### config.mk
export PLATFORM = asap7
export DESIGN_NAME = core_test_monitor
export DESIGN_NICKNAME = d
export VERILOG_FILES = /design/src/rtl/core_test_monitor.sv
export SDC_FILE = /design/constraint.sdc
export NUM_CORES = 1
export LEC_CHECK = 0
export ABC_AREA = 0
export BUFFER_PORTS_ARGS = -buffer_cell BUFx2_ASAP7_75t_R
export CORE_UTILIZATION = 40
export CORNER = BC
export DETAILED_ROUTE_END_ITERATION = 8
export PLACE_DENSITY = 0.7
export SYNTH_ARGS = -nofsm -noshare
export SYNTH_HDL_FRONTEND = slang
export SYNTH_SLANG_ARGS = --single-unit
### constraint.sdc
# times in ps, capacitances in fF
create_clock -name clk -period 840 [get_ports clk]
set_input_delay 168 -clock clk [delete_from_list [all_inputs] [get_ports clk]]
set_output_delay 168 -clock clk [all_outputs]
set_load 1 [all_outputs]
### src/rtl/core_test_monitor.sv
// Test-run monitor: counts RUN cycles/instructions, ends the run on ECALL, timeout or stuck PC.
// Termination captures status/result on the deciding edge, done is high the next cycle; no backpressure.
module core_test_monitor #(
    parameter int XLEN        = 32,
    parameter int AWIDTH      = 32,
    parameter int CNT_W       = 32,
    parameter int TO_W        = 16,
    parameter int HANG_CYCLES = 64
) (
    input  logic              clk,
    input  logic              rst,
    input  logic              start,
    input  logic              inst_valid,
    input  logic [XLEN-1:0]   inst,
    input  logic [AWIDTH-1:0] pc,
    input  logic [XLEN-1:0]   result_in,
    input  logic [TO_W-1:0]   timeout_limit,
    output logic              busy,
    output logic              done,
    output logic [1:0]        status,
    output logic [XLEN-1:0]   result,
    output logic [CNT_W-1:0]  cycle_count,
    output logic [CNT_W-1:0]  inst_count
);
    localparam int HW    = $clog2(HANG_CYCLES + 1);
    localparam int CMP_W = (CNT_W > TO_W) ? CNT_W : TO_W;
    localparam logic [XLEN-1:0] ECALL_INST = XLEN'(32'h0000_0073);

    localparam logic [1:0] ST_NONE    = 2'b00;
    localparam logic [1:0] ST_ECALL   = 2'b01;
    localparam logic [1:0] ST_TIMEOUT = 2'b10;
    localparam logic [1:0] ST_HANG    = 2'b11;

    typedef enum logic [1:0] {IDLE, RUN, DONE} state_t;

    state_t            state_q, state_d;
    logic [1:0]        status_q, status_d;
    logic [XLEN-1:0]   result_q, result_d;
    logic [CNT_W-1:0]  cycle_cnt_q, cycle_cnt_d;
    logic [CNT_W-1:0]  inst_cnt_q, inst_cnt_d;
    logic [HW-1:0]     hang_cnt_q, hang_cnt_d;
    logic [AWIDTH-1:0] pc_q, pc_d;

    logic is_ecall;
    logic is_timeout;
    logic pc_same;
    logic is_hang;

    assign is_ecall   = inst_valid && (inst == ECALL_INST);
    // Compare at the wider of the two widths so neither side is truncated.
    assign is_timeout = (timeout_limit != '0) &&
                        (CMP_W'(cycle_cnt_q) == (CMP_W'(timeout_limit) - CMP_W'(1)));
    assign pc_same    = (pc == pc_q);
    assign is_hang    = pc_same && (hang_cnt_q == HW'(HANG_CYCLES - 1));

    always_comb begin
        state_d     = state_q;
        status_d    = status_q;
        result_d    = result_q;
        cycle_cnt_d = cycle_cnt_q;
        inst_cnt_d  = inst_cnt_q;
        hang_cnt_d  = hang_cnt_q;
        pc_d        = pc_q;
        case (state_q)
            IDLE, DONE: begin
                if (start) begin
                    state_d     = RUN;
                    status_d    = ST_NONE;
                    result_d    = '0;
                    cycle_cnt_d = '0;
                    inst_cnt_d  = '0;
                    hang_cnt_d  = '0;
                    pc_d        = pc;
                end
            end
            RUN: begin
                if (cycle_cnt_q != '1) begin
                    cycle_cnt_d = cycle_cnt_q + CNT_W'(1);
                end
                if (inst_valid && (inst_cnt_q != '1)) begin
                    inst_cnt_d = inst_cnt_q + CNT_W'(1);
                end
                if (pc_same) begin
                    hang_cnt_d = hang_cnt_q + HW'(1);
                end else begin
                    hang_cnt_d = '0;
                    pc_d       = pc;
                end
                if (is_ecall) begin
                    state_d  = DONE;
                    status_d = ST_ECALL;
                    result_d = result_in;
                end else if (is_timeout) begin
                    state_d  = DONE;
                    status_d = ST_TIMEOUT;
                    result_d = result_in;
                end else if (is_hang) begin
                    state_d  = DONE;
                    status_d = ST_HANG;
                    result_d = result_in;
                end
            end
            default: state_d = IDLE;
        endcase
    end

    always_ff @(posedge clk) begin
        if (rst) begin
            state_q     <= IDLE;
            status_q    <= ST_NONE;
            result_q    <= '0;
            cycle_cnt_q <= '0;
            inst_cnt_q  <= '0;
            hang_cnt_q  <= '0;
            pc_q        <= '0;
        end else begin
            state_q     <= state_d;
            status_q    <= status_d;
            result_q    <= result_d;
            cycle_cnt_q <= cycle_cnt_d;
            inst_cnt_q  <= inst_cnt_d;
            hang_cnt_q  <= hang_cnt_d;
            pc_q        <= pc_d;
        end
    end

    assign busy        = (state_q == RUN);
    assign done        = (state_q == DONE);
    assign status      = status_q;
    assign result      = result_q;
    assign cycle_count = cycle_cnt_q;
    assign inst_count  = inst_cnt_q;

endmodule

### asap7_excerpts/config.mk
# Some lines of asap7/config.mk
# The design's config.mk overrides what is set with ?=.
export DONT_USE_CELLS          = *x1p*_ASAP7* *xp*_ASAP7*
export DONT_USE_CELLS          += SDF* ICG*
export IO_PLACER_H             ?= M4
export IO_PLACER_V             ?= M5
export PLACE_DENSITY ?= 0.60
export MIN_ROUTING_LAYER       ?= M2
export MIN_CLK_ROUTING_LAYER   ?= M4
export MAX_ROUTING_LAYER       ?= M7
### asap7_excerpts/tech.lef
# Some lines of asap7/lef/asap7_tech_1x_201209.lef
LAYER M1
  TYPE ROUTING ;
  DIRECTION VERTICAL ;
  PITCH 0.036 ;
  WIDTH 0.018 ;
END M1
LAYER M2
  TYPE ROUTING ;
  DIRECTION HORIZONTAL ;
  WIDTH 0.018 ;
  PITCH 0.045 0.036 ;
END M2
LAYER M3
  TYPE ROUTING ;
  DIRECTION VERTICAL ;
  PITCH 0.036 ;
  WIDTH 0.018 ;
END M3
LAYER M4
  TYPE ROUTING ;
  DIRECTION HORIZONTAL ;
  PITCH 0.048 ;
  WIDTH 0.024 ;
END M4
LAYER M5
  TYPE ROUTING ;
  DIRECTION VERTICAL ;
  PITCH 0.048 ;
  WIDTH 0.024 ;
END M5
LAYER M6
  TYPE ROUTING ;
  DIRECTION HORIZONTAL ;
  PITCH 0.064 ;
  WIDTH 0.032 ;
END M6
LAYER M7
  TYPE ROUTING ;
  DIRECTION VERTICAL ;
  PITCH 0.064 ;
  WIDTH 0.032 ;
  TYPE ROUTING ;
  DIRECTION VERTICAL ;
END M7
# Some lines of asap7/lef/asap7sc7p5t_28_R_1x_220121a.lef
SITE asap7sc7p5t
  CLASS CORE ;
  SIZE 0.054 BY 0.270 ;
END asap7sc7p5t
### asap7_excerpts/setRC.tcl
# Some lines of asap7/setRC.tcl
# kohm/um and fF/um, for estimates until the routed wires are extracted.
set_layer_rc -layer M2 -resistance 4.62311E-02 -capacitance 1.84542E-01
set_layer_rc -layer M3 -resistance 3.63251E-02 -capacitance 1.53955E-01
set_layer_rc -layer M4 -resistance 2.03083E-02 -capacitance 1.89434E-01
set_layer_rc -layer M5 -resistance 1.93005E-02 -capacitance 1.71593E-01
set_layer_rc -layer M6 -resistance 1.18619E-02 -capacitance 1.76146E-01
set_layer_rc -layer M7 -resistance 1.25311E-02 -capacitance 1.47030E-01
set_wire_rc -signal -resistance 3.23151E-02 -capacitance 1.73323E-01
set_wire_rc -clock -resistance 5.13971E-02 -capacitance 1.44549E-01
### asap7_excerpts/cells.lib
/* Excerpt of the cell library that the flow read, with its values unchanged. Cells: for some kinds
   of gate, the type with the most instances after synthesis (run 1). It also covers part of the
   worst setup path after layout (run 1). Delay tables are given for some arcs of that path. The
   other tables are samples, cut to their first index points. All files have the units and
   conditions of the first. Everything else is left out. */
/* asap7/lib/NLDM/asap7sc7p5t_INVBUF_RVT_FF_nldm_220122.lib.gz */
library (asap7sc7p5t_INVBUF_RVT_FF_nldm_211120) {
  delay_model : table_lookup;
  capacitive_load_unit (1,ff);
  leakage_power_unit : "1pW";
  time_unit : "1ps";
  voltage_unit : "1V";
  nom_temperature : 0;
  nom_voltage : 0.77;
  operating_conditions (PVT_0P77V_0C) {
    process : 1;
    temperature : 0;
    voltage : 0.77;
  }
  cell (INVx1_ASAP7_75t_R) {
    area : 0.04374;
    leakage_power () {
      value : 32.6162;
    }
    pin (Y) {
      direction : output;
      function : "!A";
      max_capacitance : 46.08;
    }
    pin (A) {
      direction : input;
      capacitance : 0.683716;
      rise_capacitance : 0.683678;
      fall_capacitance : 0.683716;
    }
  }
}
/* asap7/lib/NLDM/asap7sc7p5t_OA_RVT_FF_nldm_211120.lib.gz */
library (asap7sc7p5t_OA_RVT_FF_nldm_211120) {
  lu_table_template (delay_template_7x7_x1) {
    variable_1 : input_net_transition;
    variable_2 : total_output_net_capacitance;
  }
  cell (OA211x2_ASAP7_75t_R) {
    area : 0.11664;
    pin (Y) {
      direction : output;
      function : "(A1 * B * C) + (A2 * B * C)";
      max_capacitance : 92.16;
      timing () {
        related_pin : "A2";
        timing_sense : positive_unate;
        timing_type : combinational;
        cell_rise (delay_template_7x7_x1) {
          index_1 ("5, 10, 20, 40, 80, 160, 320");
          index_2 ("1.44, 2.88, 5.76, 11.52, 23.04, 46.08, 92.16");
          values ( \
            "18.9111, 21.8162, 26.5838, 34.8816, 50.3888, 80.7696, 141.318", \
            "20.1129, 22.9737, 27.7527, 36.0549, 51.5741, 81.9599, 142.505", \
            "22.9453, 25.7867, 30.5321, 38.8452, 54.363, 84.7548, 145.299", \
            "27.1119, 30.025, 34.8583, 43.2293, 58.7488, 89.155, 149.69", \
            "32.6219, 35.5712, 40.3539, 48.7718, 64.4179, 94.6897, 155.235", \
            "39.4536, 42.5448, 47.4759, 55.8553, 71.3019, 101.83, 162.8", \
            "46.9793, 50.5688, 55.9108, 64.4178, 79.9868, 110.3, 170.976" \
          );
        }
      }
    }
    pin (A1) {
      direction : input;
      capacitance : 0.541166;
      rise_capacitance : 0.536639;
      fall_capacitance : 0.541166;
    }
    pin (A2) {
      direction : input;
      capacitance : 0.570419;
      rise_capacitance : 0.570067;
      fall_capacitance : 0.570419;
    }
    pin (B) {
      direction : input;
      capacitance : 0.437017;
      rise_capacitance : 0.437017;
      fall_capacitance : 0.430291;
    }
    pin (C) {
      direction : input;
      capacitance : 0.447261;
      rise_capacitance : 0.447261;
      fall_capacitance : 0.439142;
    }
  }
}
/* asap7/lib/NLDM/asap7sc7p5t_SIMPLE_RVT_FF_nldm_211120.lib.gz */
library (asap7sc7p5t_SIMPLE_RVT_FF_nldm_250407) {
  lu_table_template (delay_template_7x7) {
    variable_1 : input_net_transition;
    variable_2 : total_output_net_capacitance;
  }
  cell (NAND2x1_ASAP7_75t_R) {
    area : 0.08748;
    cell_leakage_power : 73.0228;
    leakage_power () {
      value : 73.0228;
    }
    pin (Y) {
      direction : output;
      function : "(!A) + (!B)";
      max_capacitance : 46.08;
    }
    pin (A) {
      direction : input;
      capacitance : 1.07898;
      rise_capacitance : 1.07898;
      fall_capacitance : 1.04531;
    }
    pin (B) {
      direction : input;
      capacitance : 1.08055;
      rise_capacitance : 1.07894;
      fall_capacitance : 1.08055;
    }
  }
  cell (OR5x1_ASAP7_75t_R) {
    area : 0.11664;
    pin (Y) {
      direction : output;
      function : "(A) + (B) + (C) + (D) + (E)";
      max_capacitance : 46.08;
      timing () {
        related_pin : "B";
        timing_sense : positive_unate;
        timing_type : combinational;
        cell_fall (delay_template_7x7) {
          index_1 ("5, 10, 20, 40, 80, 160, 320");
          index_2 ("0.72, 1.44, 2.88, 5.76, 11.52, 23.04, 46.08");
          values ( \
            "27.619, 30.7983, 35.9428, 44.4365, 59.1657, 86.4458, 139.865", \
            "28.5754, 31.7457, 36.8997, 45.3924, 60.125, 87.4072, 140.828", \
            "30.6456, 33.8186, 38.9584, 47.469, 62.2066, 89.4968, 142.914", \
            "34.6986, 37.9151, 43.0967, 51.6327, 66.4131, 93.7311, 147.138", \
            "40.9411, 44.2135, 49.5397, 58.2588, 73.3213, 100.796, 154.209", \
            "51.028, 54.4637, 59.9284, 68.7626, 83.8118, 111.597, 165.28", \
            "67.393, 71.1619, 77.0051, 86.16, 101.471, 129.184, 182.915" \
          );
        }
      }
    }
    pin (A) {
      direction : input;
      capacitance : 0.56734;
      rise_capacitance : 0.56734;
      fall_capacitance : 0.565436;
    }
    pin (B) {
      direction : input;
      capacitance : 0.522478;
      rise_capacitance : 0.511084;
      fall_capacitance : 0.522478;
    }
    pin (C) {
      direction : input;
      capacitance : 0.520474;
      rise_capacitance : 0.508527;
      fall_capacitance : 0.520474;
    }
    pin (D) {
      direction : input;
      capacitance : 0.52088;
      rise_capacitance : 0.508005;
      fall_capacitance : 0.52088;
    }
    pin (E) {
      direction : input;
      capacitance : 0.561649;
      rise_capacitance : 0.547954;
      fall_capacitance : 0.561649;
    }
  }
}
/* asap7/lib/NLDM/asap7sc7p5t_SEQ_RVT_FF_nldm_220123.lib */
library (asap7sc7p5t_SEQ_RVT_FF_nldm_220123) {
  power_lut_template (passive_power_template_7x1) {
    variable_1 : input_transition_time;
  }
  cell (DFFHQNx1_ASAP7_75t_R) {
    area : 0.2916;
    leakage_power () {
      value : 150.698;
    }
    pin (QN) {
      direction : output;
      function : "IQN";
      max_capacitance : 46.08;
    }
    pin (CLK) {
      direction : input;
      capacitance : 0.52201;
      rise_capacitance : 0.517449;
      fall_capacitance : 0.52201;
      internal_power () {
        when : "(!D * !QN)";
        fall_power (passive_power_template_7x1) {
          index_1 ("5, 10");
          values ( \
            "0.729938, 0.724046" \
          );
        }
      }
    }
    pin (D) {
      direction : input;
      capacitance : 0.62135;
      rise_capacitance : 0.62135;
      fall_capacitance : 0.619256;
    }
    ff (IQN,IQNN) {
      clocked_on : "CLK";
      next_state : "!D";
    }
  }
}
# The excerpt's cells in the synthesized netlist (run 1)
[synth_cells_by_type]
columns = ["cell", "count", "area_um2"]
rows = [
  ["DFFHQNx1", 139, 40.532],
  ["INVx1", 125, 5.468],
  ["NAND2x1", 51, 4.461],
  ["OA211x2", 37, 4.316],
  ["OR5x1", 23, 2.683],
  ["types not in the excerpt (29)", 451, 48.114],
  ["all cells", 826, 105.574],
]

# Slew, load and delay along the final worst setup path (run 1)
# With extracted wires. A load is pins plus wire; the timer also models wire resistance, so a delay can differ from the table's value at that load.
[layout_path_start]
path_type = "input to register"
input_arrival_ps = 168.0
[layout_arcs]
columns = ["cell", "arc", "edge_in_out", "wire_delay_in_ps", "input_slew_ps", "load_cap_fF", "arc_delay_ps", "t_out_ps"]
rows = [
  ["BUFx2", "A to Y", "rise to rise", 0.1, 0.3, 1.96, 12.1, 180.2],
  ["XNOR2x2", "A to Y", "rise to fall", 0.2, 9.2, 0.70, 24.3, 204.7],
  ["OR5x1", "B to Y", "fall to fall", 0.1, 6.6, 1.00, 29.1, 233.9],
  ["OR5x1", "A to Y", "fall to fall", 0.1, 12.8, 1.27, 28.9, 263.0],
  ["OR5x1", "E to Y", "fall to fall", 0.1, 14.4, 12.00, 64.2, 327.3],
  ["NAND2x2", "B to Y", "fall to rise", 3.1, 71.3, 58.23, 93.7, 424.1],
  ["OA211x2", "A2 to Y", "rise to rise", 23.3, 210.8, 0.67, 40.1, 487.5],
]
[layout_capture]
t_arrival_ps = 487.5
required_time_ps = 887.8
slack_ps = 400.3

==> flow_metrics.env, run 1 <==
export IMPL_hpwl_microns=1700
export IMPL_maxCapViolCount=0
export IMPL_initial_core_util_pct=40.9
export IMPL_min_to="inst_count[31]"
export IMPL_whs_path_depth=1
export IMPL_layout_common_cells="BUFx2 (215), DFFHQNx1 (139), INVx1 (125)"
export IMPL_path_common_cell="OR5x1"
export IMPL_dieArea_sq_um=333
export IMPL_synthCells=826
export IMPL_slew_headroom_pct=33.9
export IMPL_layout_commonest_cell="BUFx2"
export IMPL_hp_class="reg2reg"
export IMPL_crit_buf_inv=1
export IMPL_ys_seq_elements=139
export IMPL_grt_setup_unrepaired="false"
export IMPL_drt_initial_drc_count=219
export IMPL_cts_clk_slew_worst_paths_ps=13
export IMPL_peakVddDrop_v=0.00231
export IMPL_powerDensity_nw_per_um2=5400
export IMPL_slew_viol_final=0
export IMPL_cts_hold_fix_buffers=0
export IMPL_grt_remaining_overflow=0
export IMPL_port_buffers=215
export IMPL_clock_path_buffers=2
export IMPL_avgSynthCellArea_sq_um=0.128
export IMPL_numCtsBuffers=17
export IMPL_ios=216
export IMPL_drt_pass1_iter_count=3
export IMPL_clock_skew_ps=7.38
export IMPL_drc=0
export IMPL_finalPower_uw=696
export IMPL_crit_family="simple AND/OR/NAND/NOR gates"
export IMPL_cts_setup_buffers=0
export IMPL_wl_microns=2310
export IMPL_power_leakage_uw=0.0806
export IMPL_worstMarginPinSlew_ps=212
export IMPL_cp_depth=7
export IMPL_rows=59
export IMPL_h_tree_depth=4
export IMPL_r2r_start="pc_q[31]"
export IMPL_hold_viol=0
export IMPL_vias_per_cell=7.14
export IMPL_drive_gt1_share_pct=40.2
export IMPL_fin_crit_sh_pct=52.3
export IMPL_cp_arrival_ps=488
export IMPL_cts_tree="built"
export IMPL_crit_required_ps=888
export IMPL_core_area_sq_um=258
export IMPL_max_freq_ghz=2.27
export IMPL_fp_dieH_microns=18.2
export IMPL_postRouteAntennaNets=0
export IMPL_syn_to_final_growth_pct=22.1
export IMPL_cpMaxStageDelayCell="NAND2x2"
export IMPL_grt_pass1_wl_microns=3650
export IMPL_min_period_ps=440
export IMPL_wl_per_cell_microns=2.01
export IMPL_synth_yosys_seq_area_share_pct=38.4
export IMPL_grt_pass1_vias=7613
export IMPL_root_buffer="BUFx4"
export IMPL_clk_latency_ps=65
export IMPL_slowest_delay_ps=94
export IMPL_synth_nets=942
export IMPL_grt_use_total_pct=8.17
export IMPL_nNetsFinal=1133
export IMPL_critPathLaunchType="input pin"
export IMPL_synth_cell_types=34
export IMPL_end_kind="flop"
export IMPL_n_antenna_cell=0
export IMPL_num_vias=8199
export IMPL_cts_resized=0
export IMPL_die_width_microns=18.2
export IMPL_gp_congestion=0.536
export IMPL_crit_path_cell_trace="BUFx2 > XNOR2x2 > OR5x1 > OR5x1 > OR5x1 > NAND2x2 > OA211x2"
export IMPL_rr_worst_depth=6
export IMPL_finalSetupTns_ps=0
export IMPL_async_flop_share_pct=0
export IMPL_rrSetupSlack_ps=477
export IMPL_min_from="inst_count[31]"
export IMPL_path_max_fanout=63
export IMPL_cts_sinks=139
export IMPL_outcome="completed"
export IMPL_worstReg2RegEnd="pc_q[29]"
export IMPL_yosysWarningCount=1
export IMPL_syn_cell_area_sq_um=106
export IMPL_setup_violations=0
export IMPL_path_class="in2reg"
export IMPL_n_fill_cell=1331
export IMPL_grt_max_degree=86
export IMPL_synthFlopType="DFFHQNx1"
-- flip-flops by register name, indices dropped and copies added, names as in the netlist --
register	count
cycle_count	32
result	32
pc_q	32
state_q	2
hang_cnt_q	7
status	2
inst_count	32
-- worst reg2reg max path, stage by stage (launching register included) --
cell      delay, ps
DFFHQNx1         43
XNOR2x2          27
OR5x1            29
OR5x1            29
OR5x1            64
NAND2x2          97
OA211x2          63
-- layer usage --
| layer | GRT usage (%) | vias up | routed length [microns] |
|---|---|---|---|
| M7 | 0 | - | 0 |
| M6 | 0 | 0 | 0 |
| M5 | 3.37 | 0 | 127 |
| M4 | 2.77 | 133 | 197 |
| M3 | 15.0 | 457 | 1040 |
| M2 | 19.1 | 4329 | 942 |
| M1 | - | 3280 | - |
-- final cells by class --
cell class | count | area (sq um) | share of cell area (%)
multi-input cells | 518 | 56.3 | 43.7
flip-flops and latches | 139 | 40.5 | 31.4
repair buffers | 216 | 15.8 | 12.2
clock buffers | 24 | 5.90 | 4.58
inverters | 125 | 5.47 | 4.24
well taps | 118 | 3.44 | 2.67
clock inverters | 8 | 1.52 | 1.18
-- cells in the mapped netlist (12+ instances only) --
cell | number | share of area, %
AND2x2 | 27 | 2.2
AND3x1 | 32 | 2.7
AO21x1 | 28 | 2.3
AO32x1 | 38 | 4.2
AOI21x1 | 12 | 1.3
BUFx2 | 38 | 2.6
DFFHQNx1 | 139 | 38
INVx1 | 125 | 5.2
NAND2x1 | 51 | 4.2
NOR2x1 | 30 | 2.5
OA211x2 | 37 | 4.1
OA21x2 | 29 | 2.8
OAI21x1 | 15 | 1.7
OR2x2 | 14 | 1.2
OR3x1 | 50 | 4.1
OR4x1 | 43 | 4.2
OR5x1 | 23 | 2.5
XNOR2x2 | 50 | 7.6
-- cell families after synthesis --
family | synth area share [%]
AOI/OAI and AO/OA | 20.1
buffers and inverters | 8.36
DFF | 38.4
xor gates and xnor gates | 8.05
and+or+nand+nor | 25.1
-- per-stage QoR --
step / area (sq um) / std cells / utilization (%) / hold slack [ps] / setup slack, ps
finish: 129 / 1148 / 49.9 / 39.8 / 400
global placement: 121 / 1116 / 47.1 / 39.1 / 352
detailed placement: 121 / 1116 / 47.1 / 39.3 / 350
global route: 129 / 1148 / 49.9 / 40.9 / 388
floorplan: 106 / 826 / - / 37.8 / 438
CTS: 129 / 1148 / 49.9 / 39.6 / 411
-- power breakdown --
part	switching (uW)	internal, uW
sequential	8.12	265
clock	120	211
combinational	42.7	49.6
-- worst max path at each step --
stage / startpoint / to
final: pc[31] / pc_q[29]
after global routing: pc[31] / pc_q[5]
after CTS: state_q[0] / busy
after detailed placement: pc[31] / pc_q[6]
after global placement: pc[31] / pc_q[2]
after floorplan: timeout_limit[3] / result[0]
Power figures use the tool's default switching activity.
==> run 2: changes to the inputs <==
--- a/config.mk
+++ b/config.mk
@@ -10,7 +10,7 @@
 export CORE_UTILIZATION = 40
 export CORNER = BC
 export DETAILED_ROUTE_END_ITERATION = 8
-export PLACE_DENSITY = 0.7
+export PLACE_DENSITY = 0.73
 export SYNTH_ARGS = -nofsm -noshare
 export SYNTH_HDL_FRONTEND = slang
 export SYNTH_SLANG_ARGS = --single-unit
==> constraint.sdc (replaced) <==
# times in ps, capacitances in fF
create_clock -name clk -period 390 [get_ports clk]
set_input_delay 78 -clock clk [delete_from_list [all_inputs] [get_ports clk]]
set_output_delay 78 -clock clk [all_outputs]
set_load 1 [all_outputs]
==> run 2 against run 1 <==
Compared with the run above: global-route usage increased by 0.25 points; via count is 1.2% higher; sequential share of layout area rose by 0.086 points; final cell count up 0.87%; power is 99% higher; flip-flop and latch count unchanged; critical endpoint is now busy; critical path type is now reg2out; die area unchanged; sequential power up 120%; non-clock buffer count grew 10; combinational power up 120%; register-to-register slack worse by 390 ps.
==> flow_metrics.env, run 2 (same netlist as run 1, synthesis figures left out) <==
export IMPL_outcome="completed"
export IMPL_drt_initial_drc_count=228
export IMPL_finalSetupTns_ps=0
export IMPL_busiest_layer="M2"
export IMPL_cp_arrival_ps=231
export IMPL_cts_hold_fix_buffers=0
export IMPL_crit_buf_inv=4
export IMPL_path_common_cell="INVx1"
export IMPL_p_sw_share_pct=26.7
export IMPL_cts_sinks=139
export IMPL_postPlaceCellArea_sq_um=123
export IMPL_syn_to_final_growth_pct=21.8
export IMPL_drive_gt1_share_pct=40.8
export IMPL_fp_dieH_microns=18.2
export IMPL_grt_use_m4_pct=3.28
export IMPL_rows=59
export IMPL_root_buffer="BUFx4"
export IMPL_grt_setup_unrepaired="false"
export IMPL_grt_max_degree=86
export IMPL_dp_cells=1126
export IMPL_maxCapViolCount=0
export IMPL_clk_latency_ps=63
export IMPL_wl_per_cell_microns=2.04
export IMPL_layout_common_cells="BUFx2 (216), DFFHQNx1 (139), INVx1 (125)"
export IMPL_path_max_fanout=13
export IMPL_m2_usage_pct=18.8
export IMPL_min_period_ps=309
export IMPL_cpMaxStageDelayCell="DFFHQNx1"
export IMPL_fin_crit_sh_pct=79.3
export IMPL_core_area_sq_um=258
export IMPL_grt_remaining_overflow=0
export IMPL_grt_pass1_vias=7774
export IMPL_cts_setup_buffers=0
export IMPL_switching_power_uw=370
export IMPL_n_antenna_cell=0
export IMPL_clock_power_share_pct=43.0
export IMPL_max_freq_ghz=3.23
export IMPL_power_leakage_uw=0.0803
export IMPL_powerDensity_nw_per_um2=10800
export IMPL_hp_class="in2reg"
export IMPL_worstMarginPinSlew_ps=214
export IMPL_finalNonFillerCells=1158
export IMPL_slew_headroom_pct=33.1
export IMPL_end_kind="output port"
export IMPL_vias_per_cell=7.17
export IMPL_postRouteAntennaNets=0
export IMPL_grt_pass1_wl_microns=3740
export IMPL_num_vias=8299
export IMPL_die_width_microns=18.2
export IMPL_hpwl_microns=1770
export IMPL_slew_viol_final=0
export IMPL_nNetsFinal=1143
export IMPL_gp_congestion=0.534
export IMPL_grt_use_total_pct=8.41
export IMPL_cts_tree="built"
export IMPL_comb_power_share_pct=14.6
export IMPL_cts_clk_slew_worst_paths_ps=15
export IMPL_cts_resized=0
export IMPL_layout_commonest_cell="BUFx2"
export IMPL_dieArea_sq_um=333
export IMPL_initial_core_util_pct=40.9
export IMPL_hold_viol=0
export IMPL_h_tree_depth=4
export IMPL_crit_required_ps=312
export IMPL_crit_path_cell_trace="INVx1 > NAND2x1 > INVx1 > BUFx3 > BUFx2"
export IMPL_finalInstanceArea_sq_um=129
export IMPL_whs_ps=28.2
export IMPL_critPathLaunchType="flop"
export IMPL_ios=216
export IMPL_clock_skew_ps=4.65
export IMPL_grt_use_m3_pct=15.9
export IMPL_sequentialPowerShare_pct=42.4
export IMPL_drc=0
export IMPL_clock_path_buffers=2
export IMPL_drt_pass1_iter_count=4
export IMPL_setup_violations=0
export IMPL_port_buffers=215
export IMPL_internal_power_uw=1020
export IMPL_crit_family="buffers and inverters"
export IMPL_path_class="reg2out"
export IMPL_numCtsBuffers=17
export IMPL_peakVddDrop_v=0.00470
export IMPL_wl_microns=2360
export IMPL_slowest_delay_ps=47
run 2: cell types whose count changed in the layout (fill, tap and decap cells not counted), sizes merged:
cell     change
BUF          +6
INV          +5
CKINVDC      -1
run 2: final timing paths:
kind / to / slack (ps) / depth (start not counted) / from
hold / removal: result[30] / 28 / 2 / result_in[30]
hold reg to reg: inst_count[31] / 40 / 1 / inst_count[31]
setup / recovery: busy / 81 / 5 / state_q[0]
setup reg to reg: cycle_count[31] / 85 / 7 / cycle_count[6]
run 2: power groups by stage:
stage | Clock, uW | Combinational [uW] | Sequential, uW
3_5_place_dp | 0 | 203 | 605
5_1_grt | 621 | 212 | 589
6_report | 596 | 203 | 588
2_1_floorplan | 0 | 147 | 603
4_1_cts | 603 | 203 | 589
3_3_place_gp | 0 | 201 | 605
run 2: layout make-up:
type	instances	area (sq um)
flip-flops and latches	139	40.5
inverters	125	5.47
multi-input cells	518	56.3
clock buffers	20	4.32
fillers	1326	130
clock inverters	12	1.65
well taps	118	3.44
repair buffers	226	16.9
run 2: through the flow:
stage | util [%] | total power (uW) | worst slack, ps
after floorplan | - | 750 | 78.1
after global placement | 47.5 | 806 | 34.8
after detailed placement | 47.5 | 808 | 32.5
after CTS | 49.8 | 1400 | 76.1
after global routing | 49.8 | 1420 | 67.9
final | 49.8 | 1390 | 80.8
run 2: metal layers:
layer  wire length (microns)  vias to the layer above  part of all wire, %
M4                       207                      140                  8.8
M1                         -                     3300                    -
M6                         0                        0                    0
M2                       938                     4367                   40
M3                      1090                      492                   46
M7                         0                        -                    0
M5                       124                        0                  5.2
==> run 3: changes to the inputs <==
--- a/config.mk
+++ b/config.mk
@@ -5,12 +5,12 @@
 export SDC_FILE = /design/constraint.sdc
 export NUM_CORES = 1
 export LEC_CHECK = 0
-export ABC_AREA = 0
+export ABC_AREA = 1
 export BUFFER_PORTS_ARGS = -buffer_cell BUFx2_ASAP7_75t_R
 export CORE_UTILIZATION = 40
 export CORNER = BC
 export DETAILED_ROUTE_END_ITERATION = 8
-export PLACE_DENSITY = 0.73
+export PLACE_DENSITY = 0.69
 export SYNTH_ARGS = -nofsm -noshare
 export SYNTH_HDL_FRONTEND = slang
 export SYNTH_SLANG_ARGS = --single-unit
==> constraint.sdc (replaced) <==
# times in ps, capacitances in fF
create_clock -name clk -period 320 [get_ports clk]
set_input_delay 64 -clock clk [delete_from_list [all_inputs] [get_ports clk]]
set_output_delay 64 -clock clk [all_outputs]
set_load 1 [all_outputs]
==> run 3 against run 2 <==
Compared with the run above: register-to-register slack lost 56 ps; critical endpoint unchanged; final area rose by 21%; synthesized area increased by 24%; sequential power increased by 22%; routed wire length grew 19%; critical path depth shrank 1; first-iteration DRC count down 45%; setup slack worse by 64 ps; clock skew down 0.92 ps.
==> flow_metrics.env, run 3 <==
export IMPL_min_period_ps=304
export IMPL_hp_class="in2reg"
export IMPL_yosysMostFrequentCell="INVx1"
export IMPL_cts_resized=0
export IMPL_critPathLaunchType="flop"
export IMPL_synthCells=1082
export IMPL_fin_crit_sh_pct=94.9
export IMPL_max_freq_ghz=3.29
export IMPL_peakVddDrop_v=0.00540
export IMPL_outcome="completed"
export IMPL_ys_seq_elements=139
export IMPL_grt_setup_unrepaired="false"
export IMPL_hpwl_microns=2230
export IMPL_dp_cells=1400
export IMPL_drt_initial_drc_count=125
export IMPL_num_vias=9633
export IMPL_cts_setup_buffers=0
export IMPL_cts_clk_slew_worst_paths_ps=12
export IMPL_cp_arrival_ps=240
export IMPL_cts_tree="built"
export IMPL_rows=66
export IMPL_drc=0
export IMPL_path_max_fanout=40
export IMPL_maxCapViolCount=0
export IMPL_vias_per_cell=6.73
export IMPL_power_leakage_uw=0.0975
export IMPL_die_width_microns=20.1
export IMPL_drt_pass1_iter_count=4
export IMPL_path_class="reg2out"
export IMPL_grt_remaining_overflow=0
export IMPL_wl_microns=2820
export IMPL_synth_top_area_share_pct=30.9
export IMPL_synth_cell_types=32
export IMPL_whs_ps=17.6
export IMPL_cts_sinks=139
export IMPL_synth_nets=1198
export IMPL_grt_pass1_vias=9084
export IMPL_synth_area_top_cells="DFFHQNx1 (31%), AOI21x1 (11%), NAND2x1 (7.8%), NOR2x1 (7.8%), NAND3x1 (5.6%)"
export IMPL_port_buffers=215
export IMPL_dieArea_sq_um=405
export IMPL_n_antenna_cell=0
export IMPL_core_area_sq_um=322
export IMPL_grt_use_total_pct=8.51
export IMPL_synth_largest_area_cell="DFFHQNx1"
export IMPL_numCtsBuffers=17
export IMPL_grt_max_degree=47
export IMPL_synth_yosys_seq_area_share_pct=30.9
export IMPL_syn_to_final_growth_pct=18.1
export IMPL_h_tree_depth=4
export IMPL_routed_wl_m4_microns=273
export IMPL_slew_viol_final=0
export IMPL_ios=216
export IMPL_async_flop_share_pct=0
export IMPL_clock_path_buffers=2
export IMPL_slew_headroom_pct=45.8
export IMPL_drt_m2_wl_microns=1200
export IMPL_setup_violations=0
export IMPL_grt_pass1_wl_microns=4490
export IMPL_clk_latency_ps=63
export IMPL_gp_congestion=0.563
export IMPL_layout_commonest_cell="BUFx2"
export IMPL_syn_cell_area_sq_um=131
export IMPL_postRouteAntennaNets=0
export IMPL_avgSynthCellArea_sq_um=0.121
export IMPL_top_layer="M5"
export IMPL_wl_per_cell_microns=1.97
export IMPL_finalNonFillerCells=1432
export IMPL_netlist_top_cells_count="INVx1 (150), DFFHQNx1 (139), AOI21x1 (126), NAND2x1 (117), NOR2x1 (117)"
export IMPL_finalPower_uw=1820
export IMPL_clock_skew_ps=3.72
export IMPL_finalSetupTns_ps=0
export IMPL_initial_core_util_pct=40.7
export IMPL_powerDensity_nw_per_um2=11800
export IMPL_cts_hold_fix_buffers=0
export IMPL_setup_slack_ps=16.3
export IMPL_hold_viol=0
export IMPL_yosysWarningCount=1
export IMPL_layout_common_cells="BUFx2 (217), INVx1 (150), DFFHQNx1 (139)"
export IMPL_drive_gt1_share_pct=32.8
export IMPL_dr_wl_m3_microns=1240
export IMPL_dpl_worst_slack_ps=9.09
export IMPL_end_kind="output port"
export IMPL_synthFlopType="DFFHQNx1"
export IMPL_worstMarginPinSlew_ps=174
export IMPL_crit_required_ps=256
export IMPL_root_buffer="BUFx4"
export IMPL_fp_dieH_microns=20.1
export IMPL_nNetsFinal=1403
[run 3: changes by cell type in the layout (fill, tap and decap cells not counted), sizes merged, moves of 19 or more]
cell / change
OR4: -19
OR5: -22
XOR2: +33
OR3: -50
AOI21: +114
OAI21: +41
NAND2: +70
INV: +25
XNOR2: -32
NAND3: +45
OA211: -36
AO32: -38
NOR2: +91
OA21: +26
[run 3: metrics by stage]
step | area (sq um) | util, %
final | 155 | 48.1
after global placement | 149 | 46.3
after detailed placement | 149 | 46.3
after floorplan | 131 | -
after CTS | 155 | 48.1
after global routing | 155 | 48.1
[run 3: cell families after synthesis]
group	synth area share [%]
AND/OR/NAND/NOR	31.2
XOR/XNOR	6.60
AO/OA/AOI/OAI	23.2
buffers and inverters	8.15
flip-flops	30.9
[run 3: report_power, final]
part / internal, uW / switching, uW / leakage [uW]
registers: 697 / 20.4 / 0.0227
clock network: 478 / 283 / 0.00547
logic: 153 / 193 / 0.0693
total: 1330 / 496 / 0.0975
[run 3: path summary, 6_finish.rpt]
path	from	to	slack [ps]	cells after the start
max	state_q[0]	busy	16	4
min	pc[6]	pc_q[6]	18	2
max reg2reg	cycle_count[0]	cycle_count[15]	30	11
min reg2reg	cycle_count[11]	cycle_count[11]	40	1
[run 3: per-layer routing]
layer,global-route usage [%],up-vias
M4,2.96,101
M7,0,-
M2,20.4,5116
M3,15.7,500
M1,-,3916
M5,2.59,0
M6,0,0
[run 3: final cells by class]
| class | count | area, sq um |
|---|---|---|
| multi-input cells | 741 | 80.2 |
| well taps | 132 | 3.85 |
| repair buffers | 234 | 17.8 |
| flip-flops and latches | 139 | 40.5 |
| clock inverters | 6 | 0.496 |
| inverters | 154 | 6.79 |
| clock buffers | 26 | 5.37 |
| fillers | 1698 | 167 |
[run 3: worst max-delay path, cell delays in order (launching register included)]
cell and delay [ps]:
DFFHQNx1 38, INVx1 20, AND2x2 40, BUFx6f 40, BUFx2 25
